`config.mk`:
```
export PLATFORM = asap7
export DESIGN_NAME = writeback_port_arbiter
export DESIGN_NICKNAME = d
export VERILOG_FILES = /design/src/rtl/writeback_port_arbiter_pkg.sv /design/src/rtl/writeback_port_arbiter_fifo.sv /design/src/rtl/writeback_port_arbiter.sv
export SDC_FILE = /design/constraint.sdc
export NUM_CORES = 1
export LEC_CHECK = 0
export BUFFER_PORTS_ARGS = -buffer_cell BUFx2_ASAP7_75t_R
export CAP_MARGIN = 20
export CORE_MARGIN = 0.75
export CORE_UTILIZATION = 45
export CORNER = WC
export CTS_CLUSTER_DIAMETER = 10
export DETAILED_ROUTE_END_ITERATION = 10
export HOLD_SLACK_MARGIN = 3.0
export PLACE_DENSITY = 0.65
export REMOVE_ABC_BUFFERS = 1
export SYNTH_ARGS = -nofsm -noshare
export SYNTH_HDL_FRONTEND = slang
export SYNTH_HIERARCHICAL = 1
export SYNTH_MINIMUM_KEEP_SIZE = 0
export SYNTH_SLANG_ARGS = --single-unit
```
`constraint.sdc`:
```
# times in ps, capacitances in fF
create_clock -name clk -period 510 [get_ports clk]
set_input_delay 153 -clock clk [delete_from_list [all_inputs] [get_ports clk]]
set_output_delay 153 -clock clk [all_outputs]
set_load 1 [all_outputs]
```
`src/rtl/writeback_port_arbiter_pkg.sv`:
```
// Shared writeback definitions: default register-file geometry, the write request
// record and the encoding that names which source owns the write port.
package writeback_port_arbiter_pkg;

  localparam int WB_DATA_WIDTH = 16;
  localparam int WB_ADDR_WIDTH = 3;

  typedef struct packed {
    logic                     en;
    logic [WB_ADDR_WIDTH-1:0] address;
    logic [WB_DATA_WIDTH-1:0] data;
  } wb_req_t;

  typedef enum logic {
    WB_SRC_PIPE = 1'b0,
    WB_SRC_MC   = 1'b1
  } wb_src_e;

endpackage

```
`src/rtl/writeback_port_arbiter_fifo.sv`:
```
// Strictly in-order result buffer for the multi-cycle unit. A push into a full
// buffer is dropped, so callers gate push with !full (no pass-through on full).
module wb_result_fifo #(
  parameter int WIDTH = 19,
  parameter int DEPTH = 2
) (
  input  logic             clk,
  input  logic             rst,
  input  logic             push,
  input  logic [WIDTH-1:0] push_data,
  input  logic             pop,
  output logic [WIDTH-1:0] head_data,
  output logic             full,
  output logic             empty
);

  localparam int PTR_W = $clog2(DEPTH);

  // Pointers carry one wrap bit so full and empty are distinguishable.
  logic [PTR_W:0]   wr_ptr_q, wr_ptr_d;
  logic [PTR_W:0]   rd_ptr_q, rd_ptr_d;
  logic [WIDTH-1:0] mem_q [DEPTH];
  logic             do_push;
  logic             do_pop;

  assign empty     = (wr_ptr_q == rd_ptr_q);
  assign full      = (wr_ptr_q[PTR_W] != rd_ptr_q[PTR_W]) &&
                     (wr_ptr_q[PTR_W-1:0] == rd_ptr_q[PTR_W-1:0]);
  assign head_data = mem_q[rd_ptr_q[PTR_W-1:0]];

  always_comb begin
    // NOTE: every signal gets a default at the top of a comb block so no path leaves it unassigned (no latch).
    do_push  = push && !full;
    do_pop   = pop && !empty;
    wr_ptr_d = wr_ptr_q;
    rd_ptr_d = rd_ptr_q;
    if (do_push) wr_ptr_d = wr_ptr_q + 1'b1;
    if (do_pop)  rd_ptr_d = rd_ptr_q + 1'b1;
  end

  always_ff @(posedge clk) begin
    // NOTE: sequential state uses non-blocking assignment so every flop samples pre-edge values.
    if (rst) begin
      wr_ptr_q <= '0;
      rd_ptr_q <= '0;
    end else begin
      wr_ptr_q <= wr_ptr_d;
      rd_ptr_q <= rd_ptr_d;
    end
  end

  // NOTE: storage is not reset; the pointers alone define which entries are valid.
  always_ff @(posedge clk) begin
    if (do_push) mem_q[wr_ptr_q[PTR_W-1:0]] <= push_data;
  end

endmodule

```
`src/rtl/writeback_port_arbiter.sv`:
```
// Register-file write-port arbiter: pipeline writeback has priority, multi-cycle
// results are buffered. Define WB_ARB_BYPASS_EN to let results skip an empty buffer.
module writeback_port_arbiter
  import writeback_port_arbiter_pkg::*;
#(
  parameter int DATA_WIDTH    = WB_DATA_WIDTH,
  parameter int ADDR_WIDTH    = WB_ADDR_WIDTH,
  parameter int MC_FIFO_DEPTH = 2,
  parameter int STARVE_LIMIT  = 4
) (
  input  logic                  clk,
  input  logic                  rst,
  input  logic                  pipe_write_en,
  input  logic [ADDR_WIDTH-1:0] pipe_address,
  input  logic [DATA_WIDTH-1:0] pipe_data,
  input  logic                  mc_valid,
  output logic                  mc_ready,
  input  logic [ADDR_WIDTH-1:0] mc_address,
  input  logic [DATA_WIDTH-1:0] mc_data,
  input  logic                  mc_issue,
  input  logic [ADDR_WIDTH-1:0] mc_issue_address,
  input  logic [ADDR_WIDTH-1:0] query_address_a,
  input  logic [ADDR_WIDTH-1:0] query_address_b,
  output logic                  hazard_stall,
  output logic                  bubble_req,
  output logic                  rf_write_en,
  output logic [ADDR_WIDTH-1:0] rf_address,
  output logic [DATA_WIDTH-1:0] rf_data
);

  localparam int NUM_REGS = 2 ** ADDR_WIDTH;
  localparam int ENTRY_W  = ADDR_WIDTH + DATA_WIDTH;
  localparam int CNT_W    = $clog2(STARVE_LIMIT + 1);
  localparam logic [CNT_W-1:0] STARVE_MAX = CNT_W'(STARVE_LIMIT);

  logic                  fifo_push;
  logic                  fifo_pop;
  logic                  fifo_full;
  logic                  fifo_empty;
  logic [ENTRY_W-1:0]    fifo_head;
  logic [ADDR_WIDTH-1:0] head_address;
  logic [DATA_WIDTH-1:0] head_data;
  logic                  bypass_take;
  wb_src_e               wb_src;

  logic                  rf_write_en_q, rf_write_en_d;
  logic [ADDR_WIDTH-1:0] rf_address_q,  rf_address_d;
  logic [DATA_WIDTH-1:0] rf_data_q,     rf_data_d;
  logic [NUM_REGS-1:0]   pending_q,     pending_d;
  logic [CNT_W-1:0]      starve_cnt_q,  starve_cnt_d;
  logic                  bubble_req_q,  bubble_req_d;

  assign mc_ready                  = !fifo_full;
  assign {head_address, head_data} = fifo_head;
  assign fifo_push                 = mc_valid && mc_ready && !bypass_take;

  wb_result_fifo #(
    .WIDTH (ENTRY_W),
    .DEPTH (MC_FIFO_DEPTH)
  ) u_result_fifo (
    .clk       (clk),
    .rst       (rst),
    .push      (fifo_push),
    .push_data ({mc_address, mc_data}),
    .pop       (fifo_pop),
    .head_data (fifo_head),
    .full      (fifo_full),
    .empty     (fifo_empty)
  );

  // Port selection; address/data hold their last value on idle cycles.
  always_comb begin
    wb_src        = WB_SRC_PIPE;
    fifo_pop      = 1'b0;
    bypass_take   = 1'b0;
    rf_write_en_d = 1'b0;
    rf_address_d  = rf_address_q;
    rf_data_d     = rf_data_q;
    if (pipe_write_en) begin
      rf_write_en_d = 1'b1;
      rf_address_d  = pipe_address;
      rf_data_d     = pipe_data;
    end else if (!fifo_empty) begin
      wb_src        = WB_SRC_MC;
      fifo_pop      = 1'b1;
      rf_write_en_d = 1'b1;
      rf_address_d  = head_address;
      rf_data_d     = head_data;
    end
`ifdef WB_ARB_BYPASS_EN
    else if (mc_valid) begin
      wb_src        = WB_SRC_MC;
      bypass_take   = 1'b1;
      rf_write_en_d = 1'b1;
      rf_address_d  = mc_address;
      rf_data_d     = mc_data;
    end
`endif
  end

  // A retiring multi-cycle result clears its bit; a same-cycle issue re-sets it.
  always_comb begin
    pending_d = pending_q;
    if (rf_write_en_d && (wb_src == WB_SRC_MC)) pending_d[rf_address_d] = 1'b0;
    if (mc_issue)                               pending_d[mc_issue_address] = 1'b1;
  end

  assign hazard_stall = pending_q[query_address_a] | pending_q[query_address_b];

  always_comb begin
    starve_cnt_d = starve_cnt_q;
    if (fifo_empty || fifo_pop) begin
      starve_cnt_d = '0;
    end else if (pipe_write_en && (starve_cnt_q != STARVE_MAX)) begin
      starve_cnt_d = starve_cnt_q + 1'b1;
    end
    bubble_req_d = (starve_cnt_d == STARVE_MAX);
  end

  always_ff @(posedge clk) begin
    if (rst) begin
      rf_write_en_q <= 1'b0;
      rf_address_q  <= '0;
      rf_data_q     <= '0;
      pending_q     <= '0;
      starve_cnt_q  <= '0;
      bubble_req_q  <= 1'b0;
    end else begin
      rf_write_en_q <= rf_write_en_d;
      rf_address_q  <= rf_address_d;
      rf_data_q     <= rf_data_d;
      pending_q     <= pending_d;
      starve_cnt_q  <= starve_cnt_d;
      bubble_req_q  <= bubble_req_d;
    end
  end

  assign rf_write_en = rf_write_en_q;
  assign rf_address  = rf_address_q;
  assign rf_data     = rf_data_q;
  assign bubble_req  = bubble_req_q;

endmodule

```
`asap7_excerpts/config.mk`:
```
# Some lines of asap7/config.mk
# A value set with ?= is a default, which the design's own settings replace.
export DONT_USE_CELLS          = *x1p*_ASAP7* *xp*_ASAP7*
export DONT_USE_CELLS          += SDF* ICG*
export IO_PLACER_H             ?= M4
export IO_PLACER_V             ?= M5
export PLACE_DENSITY ?= 0.60
export MIN_ROUTING_LAYER       ?= M2
export MIN_CLK_ROUTING_LAYER   ?= M4
export MAX_ROUTING_LAYER       ?= M7
```
`asap7_excerpts/tech.lef`:
```
# Some lines of asap7/lef/asap7_tech_1x_201209.lef
LAYER M1
  TYPE ROUTING ;
  DIRECTION VERTICAL ;
  PITCH 0.036 ;
  WIDTH 0.018 ;
END M1
LAYER M2
  TYPE ROUTING ;
  DIRECTION HORIZONTAL ;
  WIDTH 0.018 ;
  PITCH 0.045 0.036 ;
END M2
LAYER M3
  TYPE ROUTING ;
  DIRECTION VERTICAL ;
  PITCH 0.036 ;
  WIDTH 0.018 ;
END M3
LAYER M4
  TYPE ROUTING ;
  DIRECTION HORIZONTAL ;
  PITCH 0.048 ;
  WIDTH 0.024 ;
END M4
LAYER M5
  TYPE ROUTING ;
  DIRECTION VERTICAL ;
  PITCH 0.048 ;
  WIDTH 0.024 ;
END M5
LAYER M6
  TYPE ROUTING ;
  DIRECTION HORIZONTAL ;
  PITCH 0.064 ;
  WIDTH 0.032 ;
END M6
LAYER M7
  TYPE ROUTING ;
  DIRECTION VERTICAL ;
  PITCH 0.064 ;
  WIDTH 0.032 ;
  TYPE ROUTING ;
  DIRECTION VERTICAL ;
END M7
# Some lines of asap7/lef/asap7sc7p5t_28_R_1x_220121a.lef
SITE asap7sc7p5t
  CLASS CORE ;
  SIZE 0.054 BY 0.270 ;
END asap7sc7p5t
```
`asap7_excerpts/setRC.tcl`:
```
# Some lines of asap7/setRC.tcl
# Resistance in kohm and capacitance in fF, per um of wire. Final timing uses extracted values instead.
set_layer_rc -layer M2 -resistance 4.62311E-02 -capacitance 1.84542E-01
set_layer_rc -layer M3 -resistance 3.63251E-02 -capacitance 1.53955E-01
set_layer_rc -layer M4 -resistance 2.03083E-02 -capacitance 1.89434E-01
set_layer_rc -layer M5 -resistance 1.93005E-02 -capacitance 1.71593E-01
set_layer_rc -layer M6 -resistance 1.18619E-02 -capacitance 1.76146E-01
set_layer_rc -layer M7 -resistance 1.25311E-02 -capacitance 1.47030E-01
set_wire_rc -signal -resistance 3.23151E-02 -capacitance 1.73323E-01
set_wire_rc -clock -resistance 5.13971E-02 -capacitance 1.44549E-01
```
`asap7_excerpts/cells.lib`:
```
/* Parts of the Liberty data used for synthesis and timing (excerpt, values as in the source).
   Cells: for some kinds of gate, the type with the most instances after synthesis of run 1. It also
   covers part of the worst setup path after synthesis of run 1. Some of that path's arcs have their
   delay table, in full. Of an arc's conditions, only those that set its delay on the path are kept.
   All files have the units and conditions of the first. Everything else is left out. */
/* asap7/lib/NLDM/asap7sc7p5t_AO_RVT_SS_nldm_211120.lib.gz */
library (asap7sc7p5t_AO_RVT_SS_nldm_211120) {
  delay_model : table_lookup;
  capacitive_load_unit (1,ff);
  leakage_power_unit : "1pW";
  time_unit : "1ps";
  voltage_unit : "1V";
  nom_temperature : 100;
  nom_voltage : 0.63;
  operating_conditions (PVT_0P63V_100C) {
    process : 1;
    temperature : 100;
    voltage : 0.63;
  }
  lu_table_template (delay_template_7x7_x1) {
    variable_1 : input_net_transition;
    variable_2 : total_output_net_capacitance;
  }
  cell (AO22x1_ASAP7_75t_R) {
    area : 0.13122;
    pin (Y) {
      direction : output;
      function : "(A1 * A2) + (B1 * B2)";
      timing () {
        related_pin : "A1";
        timing_sense : positive_unate;
        timing_type : combinational;
        when : "(A2 * !B1 * B2)";
        cell_fall (delay_template_7x7_x1) {
          index_1 ("5, 10, 20, 40, 80, 160, 320");
          index_2 ("0.72, 1.44, 2.88, 5.76, 11.52, 23.04, 46.08");
          values ( \
            "37.7434, 42.8206, 51.2384, 66.2117, 94.5374, 150.449, 261.898", \
            "39.2067, 44.275, 52.745, 67.7129, 96.0541, 151.951, 263.401", \
            "41.819, 46.8883, 55.3609, 70.3144, 98.669, 154.577, 266.031", \
            "46.8171, 51.878, 60.3474, 75.3096, 103.66, 159.568, 271.016", \
            "55.3564, 60.5948, 69.1973, 84.2644, 112.657, 168.571, 280.03", \
            "67.0621, 72.6208, 81.6575, 97.104, 125.638, 181.647, 293.073", \
            "83.1442, 89.2851, 98.8856, 114.816, 143.689, 199.803, 311.327" \
          );
        }
      }
    }
    pin (A1) {
      direction : input;
      capacitance : 0.347415;
      rise_capacitance : 0.347415;
      fall_capacitance : 0.346017;
    }
    pin (A2) {
      direction : input;
      capacitance : 0.380679;
      rise_capacitance : 0.378304;
      fall_capacitance : 0.380679;
    }
    pin (B1) {
      direction : input;
      capacitance : 0.36981;
      rise_capacitance : 0.36981;
      fall_capacitance : 0.365026;
    }
    pin (B2) {
      direction : input;
      capacitance : 0.395381;
      rise_capacitance : 0.395381;
      fall_capacitance : 0.395198;
    }
  }
}
/* asap7/lib/NLDM/asap7sc7p5t_INVBUF_RVT_SS_nldm_220122.lib.gz */
library (asap7sc7p5t_INVBUF_RVT_SS_nldm_211120) {
  cell (INVx1_ASAP7_75t_R) {
    area : 0.04374;
    leakage_power () {
      value : 707.158;
    }
    pin (Y) {
      direction : output;
      function : "!A";
    }
    pin (A) {
      direction : input;
      capacitance : 0.578766;
      rise_capacitance : 0.578766;
      fall_capacitance : 0.578112;
    }
  }
}
/* asap7/lib/NLDM/asap7sc7p5t_OA_RVT_SS_nldm_211120.lib.gz */
library (asap7sc7p5t_OA_RVT_SS_nldm_211120) {
  cell (OA211x2_ASAP7_75t_R) {
    area : 0.11664;
    leakage_power () {
      value : 2244.72;
    }
    pin (Y) {
      direction : output;
      function : "(A1 * B * C) + (A2 * B * C)";
    }
    pin (A1) {
      direction : input;
      capacitance : 0.452518;
      rise_capacitance : 0.450054;
      fall_capacitance : 0.452518;
    }
    pin (A2) {
      direction : input;
      capacitance : 0.481403;
      rise_capacitance : 0.481403;
      fall_capacitance : 0.480953;
    }
    pin (B) {
      direction : input;
      capacitance : 0.364942;
      rise_capacitance : 0.364942;
      fall_capacitance : 0.359935;
    }
    pin (C) {
      direction : input;
      capacitance : 0.375156;
      rise_capacitance : 0.375156;
      fall_capacitance : 0.368269;
    }
  }
}
/* asap7/lib/NLDM/asap7sc7p5t_SEQ_RVT_SS_nldm_220123.lib */
library (asap7sc7p5t_SEQ_RVT_SS_nldm_220123) {
  cell (DFFHQNx1_ASAP7_75t_R) {
    area : 0.2916;
    leakage_power () {
      value : 3148.24;
    }
    pin (QN) {
      direction : output;
      function : "IQN";
    }
    pin (CLK) {
      direction : input;
      capacitance : 0.446638;
      rise_capacitance : 0.446567;
      fall_capacitance : 0.446638;
    }
    pin (D) {
      direction : input;
      capacitance : 0.524726;
      rise_capacitance : 0.524726;
      fall_capacitance : 0.518657;
    }
    ff (IQN,IQNN) {
      clocked_on : "CLK";
      next_state : "!D";
    }
  }
}
/* asap7/lib/NLDM/asap7sc7p5t_SIMPLE_RVT_SS_nldm_211120.lib.gz */
library (asap7sc7p5t_SIMPLE_RVT_SS_nldm_211120) {
  lu_table_template (delay_template_7x7_x1) {
    variable_1 : input_net_transition;
    variable_2 : total_output_net_capacitance;
  }
  cell (AND2x2_ASAP7_75t_R) {
    area : 0.08748;
    leakage_power () {
      value : 2258.46;
    }
    pin (Y) {
      direction : output;
      function : "(A * B)";
    }
    pin (A) {
      direction : input;
      capacitance : 0.447496;
      rise_capacitance : 0.447496;
      fall_capacitance : 0.437154;
    }
    pin (B) {
      direction : input;
      capacitance : 0.490388;
      rise_capacitance : 0.489888;
      fall_capacitance : 0.490388;
    }
  }
  cell (NAND2x1_ASAP7_75t_R) {
    area : 0.08748;
    leakage_power () {
      value : 1019.9;
    }
    pin (Y) {
      direction : output;
      function : "(!A) + (!B)";
    }
    pin (A) {
      direction : input;
      capacitance : 0.924899;
      rise_capacitance : 0.924899;
      fall_capacitance : 0.89242;
    }
    pin (B) {
      direction : input;
      capacitance : 0.924444;
      rise_capacitance : 0.924352;
      fall_capacitance : 0.924444;
    }
  }
  cell (OR3x1_ASAP7_75t_R) {
    area : 0.08748;
    pin (Y) {
      direction : output;
      function : "(A) + (B) + (C)";
      timing () {
        related_pin : "C";
        timing_sense : positive_unate;
        timing_type : combinational;
        cell_fall (delay_template_7x7_x1) {
          index_1 ("5, 10, 20, 40, 80, 160, 320");
          index_2 ("0.72, 1.44, 2.88, 5.76, 11.52, 23.04, 46.08");
          values ( \
            "43.1336, 48.6578, 57.6897, 73.1781, 101.795, 157.706, 269.092", \
            "44.2832, 49.8127, 58.8612, 74.3498, 102.966, 158.86, 270.26", \
            "46.2898, 51.8108, 60.8392, 76.32, 104.954, 160.882, 272.265", \
            "49.9615, 55.4759, 64.4735, 79.9924, 108.598, 164.506, 275.89", \
            "55.8616, 61.5917, 70.8082, 86.4769, 115.17, 171.063, 282.463", \
            "63.9555, 70.0792, 79.7669, 95.8531, 124.937, 181.136, 292.48", \
            "75.9836, 82.5547, 92.858, 109.67, 139.301, 195.703, 307.468" \
          );
        }
      }
    }
    pin (A) {
      direction : input;
      capacitance : 0.549179;
      rise_capacitance : 0.549179;
      fall_capacitance : 0.548439;
    }
    pin (B) {
      direction : input;
      capacitance : 0.510903;
      rise_capacitance : 0.504309;
      fall_capacitance : 0.510903;
    }
    pin (C) {
      direction : input;
      capacitance : 0.511424;
      rise_capacitance : 0.50249;
      fall_capacitance : 0.511424;
    }
  }
}
```
# Use of the excerpt's cells after synthesis of run 1
# synth_cells_by_type
cell_type,n,area_um2
DFFHQNx1,75,21.870
INVx1,70,3.062
NAND2x1,47,4.112
AND2x2,41,3.587
OA211x2,30,3.499
OR3x1,25,2.187
AO22x1,10,1.312
other types (23),182,21.870
total,480,61.498

# Worst setup path after synthesis of run 1, arc by arc
# OpenSTA, ideal clock, no wires.
# synth_path_start
kind,input to output
input_arrival_ps,153.0
# synth_arcs
cell_type,arc,edges,input_transition_ps,load_fF,cell_delay_ps
BUFx2,A to Y,rise to rise,0.0,5.62,37.1
NAND2x1,B to Y,rise to fall,45.3,0.36,15.6
OA211x2,B to Y,fall to fall,17.0,0.51,52.6
OR3x1,C to Y,fall to fall,19.8,0.35,43.4
AO22x1,A1 to Y,fall to fall,15.1,1.00,42.5
# synth_path_end
arrival_time_ps,344.2
required_ps,357.0
path_slack_ps,12.8

==> metrics.cfg, run 1 <==
[drt]
drc=0
firstDrtPassIters=2
drtIter0Drc=81
viasPerCell=6.64
routed_wl_um=1110
detail_route.wl_per_cell_um=1.79
vias=4121
antenna_left=0

[cells_and_area]
n_fill_cell=742
final_common_cell=BUFx2
finalInstanceArea_um2=66.9
final_layout_size_suffix_gt1_share_pct=45.0
area_growth_syn_to_layout_pct=8.73
nNetsFinal=582
final_cell_mix=85 x BUFx2, 74 x DFFHQNx1, 70 x INVx1
antenna_cells=0
utilization_pct=49.4

[worst_setup_path]
cp-start-kind=flip-flop
critPathCaptureType=output pin
rr_worst_depth=7
cp.required_ps=357
cp.arrival_ps=377
critical_path_class=reg2out
critPathMaxFanout=3
rrSetupSlack_ps=46

[clock_network]
cts_hold_buf=0
root_buffer=BUFx4
cts_tree=built
clkTransAtPathRegs_ps=38
clock_sinks=75
clock_latency_ps=94
ctsHtreeMaxLevel=3
clk_path_buf_depth=2
cts_buffers=9

[sta]
tns_ps=-20.1
slew_viol_final=0
max_slew_margin_pct=34.8
layout_setup_ws_ps=-20.1
worst_slew_pin_slew_ps=209
rsz0062_at_grt=true
report.final.hold_viol_count=0
fin_crit_ps=530
setup_viol=1
max_freq_mhz=1890
skew_ps=6.31
fin_crit_sh_pct=104

[placed_design]
place_hpwl_um=808
placed_area_um2=64.3
place_congestion=0.519
io_buffers=74

[logic_synthesis]
ys_ff_latch=75
syn_inst=480
synth_warnings=33
ys_types=30
synthFlopType=DFFHQNx1
synthArstFlopShare_pct=0
synth_area_um2=61.5
syn_area_per_cell_um2=0.128
yosysSeqAreaShare_pct=35.6

[global_routing]
track_usage_pct=8.04
grt_first_pass_wirelength_um=1810
grt_pass1_vias=3916
grt_max_degree=31
overflow=0

[pwr]
power.static_leakage_nw=787
peakVddDrop_uv=3350
finalPower_w=0.000562
powerDensity_nw_per_um2=8410

[worst_hold_path]
min_path_type=in2reg
hold_depth=2

[floorplan]
std_cell_rows=43
initial_core_util_pct=45.4
fp.dieArea_um2=174
coreArea_um2=135
die_h_um=13.2
die_w_um=13.2
io_pins=75

[run_status]
violations=negative setup slack
status=complete, but fails checks

[run]
cap_violations=0

[area by class of cell]
type	count	area, µm²	share of cell area [%]
inverter	71	3.18	4.75
tap	86	2.51	3.75
timing repair buffer	91	6.78	10.1
clock inverter	4	0.437	0.654
multi-input combinational	282	30.3	45.3
clock buffer	12	1.76	2.64
sequential	75	21.9	32.7
[cell families after synthesis]
kind of cell / after synthesis / share of synthesized area (%)
simple gates: 170 / 26.1
buf+inv: 123 / 15.1
compound gates: 107 / 21.9
flops: 75 / 35.6
xor+xnor: 5 / 1.30
[power breakdown]
part	internal, W	total [W]	leakage (nW)	switching, W
logic	0.000119	0.000224	529	0.000104
clock network	0.0000575	0.000111	41.0	0.0000536
registers	0.000206	0.000227	217	0.0000207
[final timing paths]
kind | from | to
worst min-delay path | rst | pending_q[3]$_SDFF_PP0_
worst max-delay path | pending_q[6]$_SDFF_PP0_ | hazard_stall
worst max register to register | u_result_fifo/wr_ptr_q[1]$_SDFFE_PP0P_ | rf_data[12]$_SDFFE_PP0P_
worst min register to register | u_result_fifo/mem_q[0][18]$_DFFE_PP_ | u_result_fifo/mem_q[0][18]$_DFFE_PP_
[critical path, stage by stage (launching register included)]
cell	delay [ps]
DFFHQNx1	100
NAND2x1	19
OA211x2	54
OR3x1	44
AO22x1	39
BUFx3	28
[registers in the layout, indices dropped and copies added, names as in the netlist, named ones only]
| name | flops |
|---|---|
| pending_q | 8 |
| u_result_fifo/rd_ptr_q | 2 |
| u_result_fifo/mem_q | 38 |
| rf_data | 16 |
| bubble_req | 1 |
| u_result_fifo/wr_ptr_q | 2 |
| starve_cnt_q | 3 |
| rf_write_en | 1 |
| rf_address | 3 |
[per-stage QoR]
step	hold slack, ps	cells	setup slack, ps
after global routing	73.3	621	-35.6
after detailed placement	80.6	600	-20.4
final	78.1	621	-20.1
after floorplan	78.3	428	-64.9
after global placement	80.0	600	-17.9
after CTS	76.4	620	-22.2
[what timing repair did]
item                       4_1_cts  5_1_grt
setup buffers                    4        1
pin swaps                        2        4
gates resized for setup          1        0
gates cloned                     0        0
setup endpoints to repair        2        2
[synth_stat cells, drive strengths merged (3+ instances only)]
cell | count | area (µm²)
NAND2 | 47 | 4.11
OAI22 | 18 | 2.62
INV | 71 | 3.18
XNOR2 | 3 | 0.481
AO21 | 5 | 0.437
OR3 | 25 | 2.19
OA211 | 30 | 3.50
AO22 | 20 | 2.77
DFFHQN | 75 | 21.9
BUF | 52 | 6.14
AND2 | 55 | 5.63
OA21 | 26 | 2.65
AND3 | 21 | 1.84
OA31 | 4 | 0.875
AND4 | 7 | 0.714
OR5 | 6 | 0.700
NOR2 | 6 | 0.525
[per-layer routing]
metal,global-route usage (%),vias up,wire length (µm)
M7,0,-,0
M6,0,0,0
M5,2.53,2,36
M4,2.77,50,78
M3,15.3,191,513
M2,18.8,2187,481
M1,-,1691,-
Power figures use the tool's default switching activity.
==> inputs of run 2 (changes only) <==
--- a/config.mk
+++ b/config.mk
@@ -13,10 +13,8 @@
 export CTS_CLUSTER_DIAMETER = 10
 export DETAILED_ROUTE_END_ITERATION = 10
 export HOLD_SLACK_MARGIN = 3.0
-export PLACE_DENSITY = 0.65
+export PLACE_DENSITY = 0.66
 export REMOVE_ABC_BUFFERS = 1
 export SYNTH_ARGS = -nofsm -noshare
 export SYNTH_HDL_FRONTEND = slang
-export SYNTH_HIERARCHICAL = 1
-export SYNTH_MINIMUM_KEEP_SIZE = 0
 export SYNTH_SLANG_ARGS = --single-unit
==> run 2 against run 1 <==
  * The flow still finishes with violations (negative setup slack)
  * Largest power group unchanged
  * Core utilization rose by 2.8 points
  * Setup slack got worse by 2.6 ps
  * Area after synthesis shrank 11%
  * Critical endpoint unchanged
  * Maximum frequency shrank 0.49%
  * Routed wire length decreased by 13%
  * Critical path depth increased by 1
==> metrics.cfg, run 2 <==
[clock_network]
root_buffer=BUFx4
clk_path_buf_depth=2
ctsHtreeMaxLevel=3
clock_sinks=75
clkTransAtPathRegs_ps=34
clock_latency_ps=90
cts_buffers=9
cts_tree=built

[run_status]
violations=negative setup slack
status=complete, but fails checks

[placed_design]
place_congestion=0.533
place_hpwl_um=709
io_buffers=74

[pwr]
peakVddDrop_uv=2420
finalPower_w=0.000470
powerDensity_nw_per_um2=7620
power.static_leakage_nw=705

[worst_setup_path]
critPathMaxFanout=8
critPathCaptureType=output pin
cp.required_ps=357
path_cells=BUFx2 -> NAND2x1 -> OA211x2 -> OR3x1 -> AO22x1 -> BUFx3
cp_num_buf_inv=2
cp.arrival_ps=380
cp-start-kind=input port
crit_slowest_cell=OA211x2
max_stage_delay_ps=55
critical_path_class=in2out
critPathTopFamily=compound AO/OA/AOI/OAI gates

[logic_synthesis]
yosysSeqAreaShare_pct=40.1
synth_area_um2=54.5
synth.area.top_cells=DFFHQNx1 40%, OA211x2 9.2%, AO21x1 6.4%
synth_warnings=1
ys_ff_latch=75
synth_top_area_cell=DFFHQNx1
synth_common_cells=75 x DFFHQNx1, 59 x INVx1, 43 x OA211x2, 40 x AO21x1, 40 x NOR2x1
syn_area_per_cell_um2=0.126
ys_types=28
synth.most_common_cell=DFFHQNx1
yosys.area.top_type_share_pct=40.1
synthFlopType=DFFHQNx1
syn_inst=433
synthArstFlopShare_pct=0

[drt]
routed_wl_um=964
antenna_left=0
drc=0
detail_route.wl_per_cell_um=1.68
wl_m2_um=394
drtIter0Drc=117
viasPerCell=6.40
vias=3681
firstDrtPassIters=3
wl_m4_um=71
routed.top_layer=M5
wl_m3_um=463

[cells_and_area]
seqCellArea_um2=21.9
final_common_cell=BUFx2
antenna_cells=0
nNetsFinal=542
final_layout_size_suffix_gt1_share_pct=41.4
n_fill_cell=643
final_cell_mix=84 x BUFx2, 74 x DFFHQNx1, 59 x INVx1
area_growth_syn_to_layout_pct=13.4
multiInputGateArea_um2=26.4
largest_reg_flops=38

[sta]
fin_crit_sh_pct=104
max_freq_mhz=1880
worst_slew_pin_slew_ps=185
max_slew_margin_pct=42.2
tns_ps=-22.7
report.final.hold_viol_count=0
layout_setup_ws_ps=-22.7
skew_ps=5.85
slew_viol_final=0
rsz0062_at_grt=true
setup_viol=1
fin_crit_ps=533

[global_routing]
grt_pass1_vias=3613
overflow=0
grt_max_degree=40
track_usage_pct=7.83
grt_first_pass_wirelength_um=1550

[floorplan]
fp.dieArea_um2=156
io_pins=75
std_cell_rows=40
die_h_um=12.5
die_w_um=12.5
coreArea_um2=118
initial_core_util_pct=46.0

[worst_hold_path]
min_path_type=in2reg

[run]
cap_violations=0

-- run 2: cell count changes after synthesis, moves of 13 or more --
cell and change:
AND2x2 -13, AND2x4 -14, AND3x1 -17, AO21x1 +35
BUFx3 +13, NAND2x1 -22, NOR2x1 +34, OA211x2 +13
OA21x2 -17, OAI22x1 -18
-- run 2: per-layer routing --
metal / global-route usage (%) / vias up
M1: - / 1541
M7: 0 / -
M6: 0 / 0
M5: 2.68 / 0
M3: 15.8 / 137
M4: 2.88 / 52
M2: 16.9 / 1951
-- run 2: path summary, 6_finish.rpt --
kind / slack, ps / depth (start not counted) / end / startpoint
setup / recovery: -23 / 6 / hazard_stall / query_address_a[1]
setup reg to reg: 87 / 5 / rf_data[0]$_SDFFE_PP0P_ / u_result_fifo.rd_ptr_q[1]$_SDFFE_PP0P_
hold reg to reg: 105 / 2 / u_result_fifo.mem_q[1][18]$_DFFE_PP_ / u_result_fifo.mem_q[1][18]$_DFFE_PP_
hold / removal: 79 / 2 / rf_address[0]$_SDFF_PP0_ / rst
-- run 2: metrics by stage --
stage | area, µm² | hold slack, ps | std cells | utilization, % | setup WS [ps]
2_1_floorplan | 50.9 | 101 | 391 | - | 12.0
3_3_place_gp | 59.7 | 105 | 555 | 50.4 | -20.3
3_5_place_dp | 59.7 | 104 | 555 | 50.4 | -23.4
4_1_cts | 61.5 | 77.7 | 572 | 52.0 | -26.1
5_1_grt | 61.8 | 72.4 | 575 | 52.2 | -34.4
6_report | 61.8 | 79.2 | 575 | 52.2 | -22.7
-- run 2: logic make-up after synthesis --
family                 Yosys count  synth area share, %
AND/OR/NAND/NOR                136                 22.2
AO/OA/AOI/OAI                  114                 24.3
buffers and inverters          101                 11.4
flip-flops                      75                 40.1
XOR/XNOR                         7                 2.06
-- run 2: what timing repair did --
action | CTS | global route
setup endpoints to repair | 2 | 2
resized for setup | 1 | 0
setup buffers | 1 | 3
pin swaps | 3 | 3
hold buffers | 0 | 0
-- run 2: report_power, final --
part	leakage (nW)	switching [W]	total, W	internal [W]
clock network	29.9	0.0000444	0.0000920	0.0000476
logic	458	0.0000720	0.000159	0.0000867
registers	217	0.0000238	0.000219	0.000195
-- run 2: cell type report --
| type | count | share of cell area [%] |
|---|---|---|
| clock buffers | 16 | 2.88 |
| inverters | 59 | 4.18 |
| repair buffers | 88 | 11.0 |
| multi-input cells | 257 | 42.8 |
| well taps | 80 | 3.78 |
| flip-flops and latches | 75 | 35.4 |
-- run 2: worst register-to-register path: stages (launching register included) --
cell      delay, ps
DFFHQNx1        108
XNOR2x2          84
AND3x2           63
BUFx2            61
OR3x1            49
OA211x2          53
==> inputs of run 3 (changes only) <==
--- a/config.mk
+++ b/config.mk
@@ -7,13 +7,15 @@
 export LEC_CHECK = 0
 export BUFFER_PORTS_ARGS = -buffer_cell BUFx2_ASAP7_75t_R
 export CAP_MARGIN = 20
+export CELL_PAD_IN_SITES_DETAIL_PLACEMENT = 0
+export CELL_PAD_IN_SITES_GLOBAL_PLACEMENT = 1
 export CORE_MARGIN = 0.75
-export CORE_UTILIZATION = 45
+export CORE_UTILIZATION = 44
 export CORNER = WC
 export CTS_CLUSTER_DIAMETER = 10
 export DETAILED_ROUTE_END_ITERATION = 10
 export HOLD_SLACK_MARGIN = 3.0
-export PLACE_DENSITY = 0.66
+export PLACE_DENSITY = 0.79
 export REMOVE_ABC_BUFFERS = 1
 export SYNTH_ARGS = -nofsm -noshare
 export SYNTH_HDL_FRONTEND = slang
==> run 3 against run 2 <==
  * The flow still finishes with violations (negative setup slack)
  * Largest cell class unchanged
  * Critical path depth stayed put
  * Sequential share of layout area increased by 0.13 points
  * Critical path type unchanged
  * Clock power shrank 8.0%
==> metrics.cfg, run 3 (synthesis results as in run 2) <==
[run_status]
status=complete, but fails checks
violations=negative setup slack

[clock_network]
cts_tree=built
clock_latency_ps=92
root_buffer=BUFx4
clock_sinks=75
ctsHtreeMaxLevel=3
clkTransAtPathRegs_ps=32
clk_path_buf_depth=2
cts_buffers=9
cts_hold_buf=0

[sta]
worst_slew_pin_slew_ps=153
max_slew_margin_pct=52.3
max_freq_mhz=1880
fin_crit_ps=531
layout_setup_ws_ps=-21.4
slew_viol_final=0
setup_viol=1
report.final.hold_viol_count=0
skew_ps=5.84
rsz0062_at_grt=true
fin_crit_sh_pct=104
hold_slack_ps=78.0

[cells_and_area]
area_growth_syn_to_layout_pct=13.0
final_common_cell=BUFx2
utilization_pct=51.5
largest_reg_flops=38
antenna_cells=0
final_cell_mix=81 x BUFx2, 74 x DFFHQNx1, 59 x INVx1
nNetsFinal=543
final_layout_size_suffix_gt1_share_pct=41.3

[drt]
viasPerCell=6.57
drtIter0Drc=54
antenna_left=0
vias=3770
firstDrtPassIters=3
routed_wl_um=1000
drc=0
detail_route.wl_per_cell_um=1.75

[run]
cap_violations=0

[floorplan]
initial_core_util_pct=45.6
fp.dieArea_um2=159
io_pins=75
coreArea_um2=120
die_h_um=12.6
die_w_um=12.6
std_cell_rows=40

[worst_setup_path]
cp_num_buf_inv=2
path_cells=BUFx2 -> NAND2x1 -> OA211x2 -> OR3x1 -> AO22x1 -> BUFx3
cp-start-kind=input port
critical_path_class=in2out
cp.required_ps=357
critPathCaptureType=output pin
rrSetupSlack_ps=87
cp.arrival_ps=378
critPathMaxFanout=8
critPathTopFamily=compound AO/OA/AOI/OAI gates
max_stage_delay_ps=54
crit_slowest_cell=OA211x2

[placed_design]
place_hpwl_um=732
place_congestion=0.543
io_buffers=74
pre_cts_ws_ps=-27.0

[global_routing]
use_m3_pct=15.2
gr-usage-m2_pct=17.4
m4_usage_pct=2.86
grt_first_pass_wirelength_um=1630
track_usage_pct=7.88
overflow=0
grt_busiest_layer=M2
grt_max_degree=21
grt_pass1_vias=3705

[pwr]
power.static_leakage_nw=698
peakVddDrop_uv=2570
powerDensity_nw_per_um2=7540

[worst_hold_path]
min_path_type=in2reg

run 3: final timing paths:
| check | start | to | cells after the start |
|---|---|---|---|
| min | rst | rf_address[0]$_SDFF_PP0_ | 2 |
| min reg2reg | starve_cnt_q[2]$_SDFF_PP0_ | starve_cnt_q[2]$_SDFF_PP0_ | 2 |
| max reg2reg | u_result_fifo.rd_ptr_q[1]$_SDFFE_PP0P_ | rf_data[4]$_SDFFE_PP0P_ | 5 |
| max | query_address_a[1] | hazard_stall | 6 |
run 3: power by group:
group	internal, W	switching (W)
Clock	0.0000402	0.0000445
Combinational	0.0000869	0.0000720
Sequential	0.000195	0.0000245
run 3: final cells by class:
| cell class | instances | area [µm²] |
|---|---|---|
| clock buffers | 13 | 1.47 |
| well taps | 80 | 2.33 |
| repair buffers | 89 | 6.78 |
| inverters | 59 | 2.58 |
| clock inverters | 1 | 0.0729 |
| fillers | 686 | 58.0 |
| flip-flops and latches | 75 | 21.9 |
| multi-input cells | 257 | 26.4 |
run 3: what timing repair did:
item / in CTS / in global routing
setup buffers: 1 / 2
resized for setup: 2 / 0
endpoints found under the setup margin: 2 / 2
pin swaps: 6 / 6
run 3: routing by layer:
layer | wire length [µm] | part of all wire [%]
M2 | 426 | 42
M6 | 0 | 0
M5 | 34 | 3.4
M3 | 462 | 46
M4 | 81 | 8.1
M7 | 0 | 0
run 3: stage by stage:
step | power (W) | setup TNS, ps | cells | area, µm²
3_5_place_dp | 0.000384 | -27.0 | 557 | 59.7
4_1_cts | 0.000466 | -24.1 | 572 | 61.4
5_1_grt | 0.000481 | -34.8 | 574 | 61.5
3_3_place_gp | 0.000382 | -21.0 | 557 | 59.7
6_report | 0.000464 | -21.4 | 574 | 61.5
2_1_floorplan | 0.000348 | 0 | 391 | 50.9
